==> src/rtl/bit_count_pkg.sv <==
// rtl/bit_count_pkg.sv - shared types for the bit counting engine
package bit_count_pkg;

  typedef enum logic [1:0] {M_ONES, M_ZEROS, M_TZ, M_LZ} mode_t;
  typedef enum logic [1:0] {S_IDLE, S_RUN, S_DONE} state_t;

endpackage

==> src/rtl/bit_count_lane.sv <==
// rtl/bit_count_lane.sv - combinational popcount / trailing-zero count of one lane
module bit_count_lane #(
  parameter int LANE = 1,
  localparam int LW  = $clog2(LANE + 1)
) (
  input  logic [LANE-1:0] lane,
  output logic [LW-1:0]   pop,
  output logic [LW-1:0]   tz,
  output logic            any_one
);

  logic seen;

  always_comb begin
    pop  = '0;
    tz   = '0;
    seen = 1'b0;
    for (int i = 0; i < LANE; i++) begin
      if (lane[i]) begin
        pop  = pop + LW'(1);
        seen = 1'b1;
      end else if (!seen) begin
        tz = tz + LW'(1);
      end
    end
  end

  assign any_one = |lane;

endmodule

==> src/rtl/bit_count_engine.sv <==
// rtl/bit_count_engine.sv - multi-mode bit counter scanning LANE bits per clock
// with early exit; LZ is handled as TZ on the bit-reversed operand.
module bit_count_engine
  import bit_count_pkg::*;
#(
  parameter int WIDTH = 8,
  parameter int LANE  = 1,
  localparam int CW    = $clog2(WIDTH + 1),
  localparam int BEATS = WIDTH / LANE
) (
  input  logic             clk,
  input  logic             reset,
  input  logic             start,
  input  logic [1:0]       mode,
  input  logic [WIDTH-1:0] in_data,
  output logic [CW-1:0]    count,
  output logic             busy,
  output logic             done
);

  localparam int BW = (BEATS > 1) ? $clog2(BEATS) : 1;
  localparam int LW = $clog2(LANE + 1);

  state_t           ps;
  mode_t            mode_q;
  logic [WIDTH-1:0] sreg;
  logic [WIDTH-1:0] rest;
  logic [WIDTH-1:0] load_val;
  logic [BW-1:0]    beat;
  logic [LW-1:0]    lane_pop;
  logic [LW-1:0]    lane_tz;
  logic [LW-1:0]    add_v;
  logic             lane_any;
  logic             pop_mode;
  logic             finish;

  bit_count_lane #(.LANE(LANE)) u_lane (
    .lane    (sreg[LANE-1:0]),
    .pop     (lane_pop),
    .tz      (lane_tz),
    .any_one (lane_any)
  );

  always_comb begin
    load_val = in_data;
    case (mode_t'(mode))
      M_ZEROS: load_val = ~in_data;
      M_LZ: begin
        for (int i = 0; i < WIDTH; i++) load_val[i] = in_data[WIDTH-1-i];
      end
      default: load_val = in_data;
    endcase
  end

  assign rest     = sreg >> LANE;
  assign pop_mode = (mode_q == M_ONES) || (mode_q == M_ZEROS);
  assign add_v    = pop_mode ? lane_pop : lane_tz;
  // Stop as soon as the remaining bits can no longer change the count.
  assign finish   = (pop_mode && (rest == '0)) ||
                    (!pop_mode && lane_any) ||
                    (beat == BW'(BEATS - 1));

  always_ff @(posedge clk) begin
    if (reset) begin
      ps     <= S_IDLE;
      count  <= '0;
      sreg   <= '0;
      beat   <= '0;
      mode_q <= M_ONES;
    end else begin
      case (ps)
        S_IDLE: begin
          count <= '0;
          beat  <= '0;
          if (start) begin
            sreg   <= load_val;
            mode_q <= mode_t'(mode);
            ps     <= S_RUN;
          end
        end
        S_RUN: begin
          if (!start) begin
            count <= '0;
            ps    <= S_IDLE;
          end else begin
            count <= count + CW'(add_v);
            sreg  <= rest;
            beat  <= beat + BW'(1);
            if (finish) ps <= S_DONE;
          end
        end
        S_DONE: begin
          if (!start) begin
            count <= '0;
            ps    <= S_IDLE;
          end
        end
        default: ps <= S_IDLE;
      endcase
    end
  end

  assign busy = (ps == S_RUN);
  assign done = (ps == S_DONE);

endmodule

==> config.mk <==
export PLATFORM = ihp-sg13g2
export DESIGN_NAME = bit_count_engine
export DESIGN_NICKNAME = d
export VERILOG_FILES = /design/src/rtl/bit_count_pkg.sv /design/src/rtl/bit_count_lane.sv /design/src/rtl/bit_count_engine.sv
export SDC_FILE = /design/constraint.sdc
export NUM_CORES = 1
export LEC_CHECK = 0
export ABC_AREA = 1
export BUFFER_PORTS_ARGS = -buffer_cell sg13g2_buf_2
export CAP_MARGIN = 20
export CORE_MARGIN = 20
export CORE_UTILIZATION = 35
export CTS_CLUSTER_SIZE = 6
export DETAILED_ROUTE_END_ITERATION = 8
export GPL_TIMING_DRIVEN = 0
export PLACE_DENSITY_LB_ADDON = 0.05
export RECOVER_POWER = 50
export SLEW_MARGIN = 20
export SYNTH_ARGS = -nofsm -noshare
export SYNTH_HDL_FRONTEND = slang
export SYNTH_SLANG_ARGS = --single-unit
==> constraint.sdc <==
create_clock -name clk -period 2.57 [get_ports clk]
set_input_delay 0.514 -clock clk [delete_from_list [all_inputs] [get_ports clk]]
set_output_delay 0.514 -clock clk [all_outputs]
set_load 0.05 [all_outputs]
After elaboration in Yosys (flattened, before gate mapping)
Index checks and enable logic that the tools add are counted.

Flip-flop bits (word level): 19. Latch bits: 0. RAM bits: 0. Memory bits (read-only): 0. Bits of input ports: 13. Output and inout port bits: 6. Logic and storage cells: 51. Memories kept: 0.

Add/subtract/negate cells: 2. Multipliers: 0. Divide/modulo/power cells: 0. Order comparisons: 0. Eq/ne operators: 10. Shift-type cells: 0. Mux-type cells: 17. Bitwise gates (word level): 1. Reductions and logical operators: 16.

Operator list (count): one-hot mux 8 bit (2 select lines) (2); 2-to-1 mux 8 bit (2); one-hot mux 4 bit (3 select lines) (1); zero test 8 bit (1); 2-to-1 mux 2 bit (4); 2-to-1 mux 4 bit (2); NOT 8 bit (1); equality test 2 x 1 -> 1 bit (second input constant) (3); != test 2 bit (second input constant) (3); one-hot mux 2 bit (3 select lines) (1); one-hot mux 3 bit (2 select lines) (1); AND reduction 2 bit (3); AND reduction 3 bit (2); adder 4 x 1 -> 4 bit (1); equality test 2 bit (second input constant) (2); zero test 2 bit (2); adder 3 x 1 -> 3 bit (second input constant) (1); equality test 3 bit (second input constant) (1); logical OR 1 bit (3); 2-to-1 mux 1 bit (3); 2-to-1 mux 3 bit (1); != test 3 x 2 -> 1 bit (second input constant) (1); nonzero test 3 bit (1); logical AND 1 bit (2); 2 further kinds (2).

Depth between registers and ports, before layout
Gate-level depths: netlist of run 1.

Depth after elaboration: 9. Gate-level depth with buffers: 8. Depth with buffers taken out: 8.

Cells and area by module
From an unflattened synthesis of run 1, not the netlist that was laid out.

Cell total of the unflattened synthesis: 171. Area, all modules: 2135.5 um^2.

Modules (own cells, without submodules): bit_count_engine (instances 1, cells each 168, area each 2113.7 um^2, sequential area each 881.8 um^2); bit_count_lane (instances 1, cells each 3, area each 21.8 um^2, sequential area each 0.0 um^2).

Worst setup path before layout of run 1
No wires, ideal clock.

Path type: in2reg. Start: input port start. End: register count[3]. Arrival time: 1048 ps. Data required time: 2450 ps. Setup slack: 1402 ps. Cell stages on the path: 8. Buffers on the path: 0. Path through: inv_4 > nor2_2 > inv_4 > nor2_2 > nand3_1 > nand2_1 > nand2_1 > nor2_1.

Cells in the longest elaborated chain, start to end: 2.

RTL lines: start, declared (RTL line bit_count_engine.sv:13) `input logic start,`; 2-to-1 mux 4 bit / != test 2 bit (equally long branches); one-hot mux 4 bit (3 select lines) / AND reduction 2 bit (equally long branches); end signal, assigned (RTL line bit_count_engine.sv:86) `count <= count + CW'(add_v);`; end, declared (RTL line bit_count_engine.sv:16) `output logic [CW-1:0] count,`.

Several ways; a longest one is shown, not always the timed one. A chain may end at the register's enable or synchronous reset.

Final worst setup path of run 1
Start: register ps[0]. End: output port busy.

Cells in the longest elaborated chain, start to end: 1.

RTL lines: start, declared (RTL line bit_count_engine.sv:24) `state_t ps;`; start signal, assigned (RTL line bit_count_engine.sv:65) `ps <= S_IDLE;`; start signal, assigned (RTL line bit_count_engine.sv:78) `ps <= S_RUN;`; start signal, assigned (RTL line bit_count_engine.sv:84) `ps <= S_IDLE;`; equality test 2 x 1 -> 1 bit (RTL line bit_count_engine.sv:103) `assign busy = (ps == S_RUN);`; end, declared (RTL line bit_count_engine.sv:17) `output logic busy,`.

Every way passes these cells.

==> flow_summary.toml, run 1 <==
[global_route]
grt_pass1_vias = 1157
globalRouteTotalUtil_pct = 4.356
grt_max_degree = 9
wire_length_of_the_first_global_routing_pass_mm = 6.652
global_route.overflow_total = 0
grt_antenna_before_repair = 0

[power_and_ir_drop]
leakagePower_nw = 195.2
power_density_nw_per_um2 = 260.7
max-vdd-ir-drop_uv = 3471

[sta]
worstMarginPinSlew_ns = 0.3986
totalNegativeSetupSlack_ns = 0
rsz0062_at_grt = "no"
timing_hold_violations_final = 0
timing.clock.skew_ns = 0.003763
fmax_mhz = 568.1
drv_slew = 0
setup_slack_ns = 0.8098
finalSetupViolations = 0
min_period_over_period_pct = 68.49
fin_crit_ns = 1.760
rel_slew_slack_pct = 84.10
fanout_violations = 0

[die]
floorplan.core_area_um2 = 5447
die_height_um = 116.0
chipWidth_um = 116.0
initial_standard_cell_utilization_of_the_core_pct = 37.14
row_count = 19
nWellTaps = 0
die_area_um2 = 13460
io_pins = 19

[synth]
netlist_top_cells_area = "dfrbpq_1, nand2_1, a21oi_1"
yosysSeqAreaShare_pct = 43.59
synth.yosys.warnings = 1
synth_cell_types = 22
synth_top_area_cell = "dfrbpq_1"
synth.avg_cell_area_um2 = 13.22
number_of_synthesized_register_bits = 18
syn_inst_count = 153
synthesis.area_um2 = 2023
top_area_cell_type_share_of_the_netlist_area_pct = 43.59
synthFlopType = "dfrbpq_1"

[run_status]
status = "finished, final reports clean"

[placed_design]
input_output_buffers = 18
dp_worst_setup_slack_ns = 1.007
detailed_place_hpwl_mm = 3.218
dpl-instance-area_um2 = 2346
finalWeightedCongestion = 0.5212

[job]
cap_violations = 0

[detailed_routing]
routed_via_density = 5.505
metal2Wirelength_mm = 2.006
first_pass_iters = 4
drtAntennaViolNets = 0
number_of_design_rule_violations_left_after_detail_routing = 0
num_vias = 1101
drt-total-wl_mm = 3.967
drt_iter0_drc = 27
detailroute.wirelength.metal4_um = 81
metal3RoutedLength_mm = 1.878
wire_per_inst_um = 19.84

[setup_path]
critPathRequiredTime_ns = 2.06
critical_path.max_fanout = 8
startpoint_class = "flop"
critical_path_class = "flop to output pin"
cp-startpoint = "ps[0]"
ff_to_ff_start = "ps[1]"
regToRegSetupSlack_ns = 1.18
critPathCaptureType = "output pin"
timing.critical_path.arrival_ns = 1.25

[layout]
fin_nets = 213
insertedDiodeCount = 0
post-route-util_pct = 44.24
syn2layout_area_growth_pct = 19.10
final_layout_size_suffix_gt1_share_pct = 11.00
design_area_um2 = 2410

[clock_tree]
worst_skew_pair.late_latency_ns = 0.19
clock_tree.root_cell = "buf_4"
clock_sinks = 18
setup_fix_bufs_post_cts = 0
cts-buffers-inserted = 5
htree_num_levels = 2
ctsLongestPathBuffers = 2
clk_transition_reported_paths_ns = 0.04
tritoncts = "built"
cts_resized = 0
post_cts_hold_buffer_count = 0

[min_path]
class_of_the_most_critical_hold_timing_path = "flop to flop"
holdCritStartpoint = "beat[2]"
layout by cell type, fill, tap and decap left out:
master    synthesis  routed
xnor2_1           1       1
nor2b_1           3       3
nand2_1          27      27
xor2_1            1       1
nor2_1           14      16
buf_2             1      13
dfrbpq_1         18      18
nand4_1           2       2
nand3_1          10      10
a221oi_1          1       1
a21oi_1          21      21
nor3_1            5       5
and2_1            1       1
inv_4             2       2
tiehi             1      18
nand2b_1         15      15
buf_1             1      12
nor2_2            3       1
buf_4             0       5
nor3_2            1       1
inv_1            11      14
o21ai_1          13      13
critical path, cell delays in order, from the launching register on:
cell and delay [ns]:
dfrbpq_1 0.22, inv_1 0.07, buf_1 0.16, nor2_1 0.11, buf_1 0.13, buf_1 0.18
buf_2 0.19
cell type report:
| type | instances | area, um2 |
|---|---|---|
| sequential | 18 | 881.8 |
| multi-input combinational | 118 | 1022 |
| buffer | 2 | 14.52 |
| fill | 364 | 3037 |
| clock buffer | 5 | 72.58 |
| tie | 18 | 130.6 |
| inverter | 14 | 87.09 |
| timing repair buffer | 23 | 190.5 |
| clock inverter | 2 | 10.89 |
routing by layer:
layer / GRT usage, % / vias to the layer above / part of all wire [%]
Metal5: 0 / - / 0
Metal4: 0 / 0 / 2.0
Metal3: 7.187 / 18 / 47
Metal2: 10.65 / 486 / 51
Metal1: - / 597 / -
registers in the layout, indices dropped and copies added (netlist names):
signal,flops
beat,3
ps,2
mode_q,1
count,4
sreg,8
metrics by stage:
stage               cells  hold slack, ns  power (W)
finish                200          0.3058  0.0006283
global route          200          0.3273  0.0006575
CTS                   200          0.3133  0.0006340
detailed placement    193          0.2876  0.0004928
global placement      188          0.2911  0.0004881
floorplan             170          0.2657  0.0004644
power breakdown:
part	internal [W]	switching, W
sequential	0.000397	0.00000800
clock	0.0000738	0.0000673
combinational	0.0000323	0.0000501
total	0.000503	0.000125
path summary, 6_finish.rpt:
kind,end,depth (start not counted)
setup / recovery,busy,6
hold / removal,beat[2],2
setup reg to reg,count[3],8
hold reg to reg,beat[2],2
synth_stat cells, types with 2 or more instances:
cell type,n
inv_1,11
nor2b_1,3
inv_4,2
nor3_1,5
o21ai_1,13
nand2_1,27
nand3_1,10
a21oi_1,21
nor2_1,14
dfrbpq_1,18
nand2b_1,15
nand4_1,2
nor2_2,3
logic make-up after synthesis:
group                  share of synthesized area (%)
AND/OR/NAND/NOR                                33.45
other                                         0.3587
flip-flops                                     43.59
AO/OA/AOI/OAI                                  15.96
XOR/XNOR                                       1.435
buffers and inverters                          5.202
(Power assumes the default switching activity.)
==> inputs of run 2 (changes only) <==
clock period = 1.8 ns   (was 2.57 ns; I/O delays follow)
==> run 2 against run 1 <==
Sequential cell count unchanged. Critical path depth unchanged. Clock-buffer cell count unchanged. First-iteration DRC count down 3.7%. Cell area down 0.30%. Clock power up 43%. Cell count unchanged. Largest power group unchanged.
==> flow_summary.toml, run 2 (synthesized netlist as in run 1, its figures left out) <==
[layout]
design_area_um2 = 2402
biggestRegsByFlops = "sreg (8), count (4), beat (3)"
syn2layout_area_growth_pct = 18.74
final_layout_size_suffix_gt1_share_pct = 10.00
regMostFlops = "sreg"
mostFrequentLayoutCell = "nand2_1"
largest_reg_flops = 8
fillerInstances = 365
layout.cells.most_common_list = "nand2_1, a21oi_1, dfrbpq_1, tiehi, nor2_1"
fin_nets = 213
post-route-util_pct = 44.10
insertedDiodeCount = 0

[detailed_routing]
first_pass_iters = 4
num_vias = 1099
routed_via_density = 5.495
drt-total-wl_mm = 3.967
number_of_design_rule_violations_left_after_detail_routing = 0
drtAntennaViolNets = 0
wire_per_inst_um = 19.84
drt_iter0_drc = 26

[sta]
drv_slew = 0
rsz0062_at_grt = "no"
fmax_mhz = 621.4
finalSetupViolations = 0
worstMarginPinSlew_ns = 0.3986
fin_crit_ns = 1.609
timing_hold_violations_final = 0
totalNegativeSetupSlack_ns = 0
fanout_violations = 0
setup_slack_ns = 0.1908
min_period_over_period_pct = 89.40
timing.clock.skew_ns = 0.003781
rel_slew_slack_pct = 84.10

[setup_path]
ff_to_ff_start = "ps[1]"
critical_path_class = "flop to output pin"
timing.critical_path.arrival_ns = 1.25
cp-startpoint = "ps[0]"
critPathCaptureType = "output pin"
r2r-end = "count[3]"
reg2reg_depth = 8
regToRegSetupSlack_ns = 0.41
startpoint_class = "flop"
critical_path.max_fanout = 8
critPathRequiredTime_ns = 1.44

[die]
initial_standard_cell_utilization_of_the_core_pct = 37.14
chipWidth_um = 116.0
die_height_um = 116.0
io_pins = 19
nWellTaps = 0
die_area_um2 = 13460
row_count = 19
floorplan.core_area_um2 = 5447

[clock_tree]
tritoncts = "built"
cts_resized = 0
cts-buffers-inserted = 5
worst_skew_pair.late_latency_ns = 0.19
clk_transition_reported_paths_ns = 0.04
htree_num_levels = 2
clock_tree.root_cell = "buf_4"
post_cts_hold_buffer_count = 0
ctsLongestPathBuffers = 2
setup_fix_bufs_post_cts = 0
clock_sinks = 18

[global_route]
grt_antenna_before_repair = 0
grt_pass1_vias = 1157
wire_length_of_the_first_global_routing_pass_mm = 6.652
global_route.overflow_total = 0
globalRouteTotalUtil_pct = 4.356
grt_max_degree = 9

[power_and_ir_drop]
leakagePower_nw = 195.3
power_density_nw_per_um2 = 373.1
max-vdd-ir-drop_uv = 4956

[placed_design]
finalWeightedCongestion = 0.5212
dpl-instance-area_um2 = 2346
detailed_place_hpwl_mm = 3.218
input_output_buffers = 18
dp_worst_setup_slack_ns = 0.3908

[min_path]
class_of_the_most_critical_hold_timing_path = "flop to flop"
hold_end = "beat[2]"
holdCritStartpoint = "beat[2]"
worstHoldPathCells = 2

[run_status]
status = "finished, final reports clean"

[job]
cap_violations = 0
==> run 2: cell count changes in the layout (fill, tap and decap cells not counted) <==
cell / delta
buf_1: +1
buf_2: -1
inv_1: +1
inv_4: -1
==> run 2: routing by layer <==
metal   vias to the layer above  track usage (%)  wire [um]
Metal1                      597                -          -
Metal2                      484            10.65       2007
Metal3                       18            7.187       1876
Metal4                        0                0         83
Metal5                        -                0          0
==> run 2: worst max path at each step <==
stage | end | depth (start not counted) | slack (ns)
final | busy | 6 | 0.19
after global routing | busy | 6 | 0.07
after CTS | busy | 6 | 0.22
after detailed placement | count[3] | 10 | 0.39
after global placement | count[3] | 9 | 0.51
after floorplan | count[3] | 8 | 0.79
==> run 2: stage by stage <==
| stage | hold slack (ns) | cells | total power (W) |
|---|---|---|---|
| finish | 0.3058 | 200 | 0.0008964 |
| global route | 0.3273 | 200 | 0.0009380 |
| CTS | 0.3133 | 200 | 0.0009053 |
| detailed placement | 0.2876 | 193 | 0.0007036 |
| global placement | 0.2911 | 188 | 0.0006968 |
| floorplan | 0.2657 | 170 | 0.0006630 |
==> run 2: final cells by class <==
cell class	count	area, um2	share of cell area (%)
Inverter	14	81.65	3.399
Multi-Input combinational cell	118	1022	42.52
Buffer	2	14.52	0.6042
Sequential cell	18	881.8	36.71
Clock buffer	5	72.58	3.021
Tie cell	18	130.6	5.438
Timing Repair Buffer	23	188.7	7.855
Clock inverter	2	10.89	0.4532
==> run 2: where the power goes <==
part / internal [W] / switching (W)
Combinational: 0.0000457 / 0.0000713
Sequential: 0.000566 / 0.0000114
Clock: 0.000105 / 0.0000962
==> run 2: worst max-delay path: stages, from the launching register on <==
cell,delay (ns)
dfrbpq_1,0.22
inv_1,0.07
buf_1,0.16
nor2_1,0.11
buf_1,0.13
buf_1,0.18
buf_2,0.19
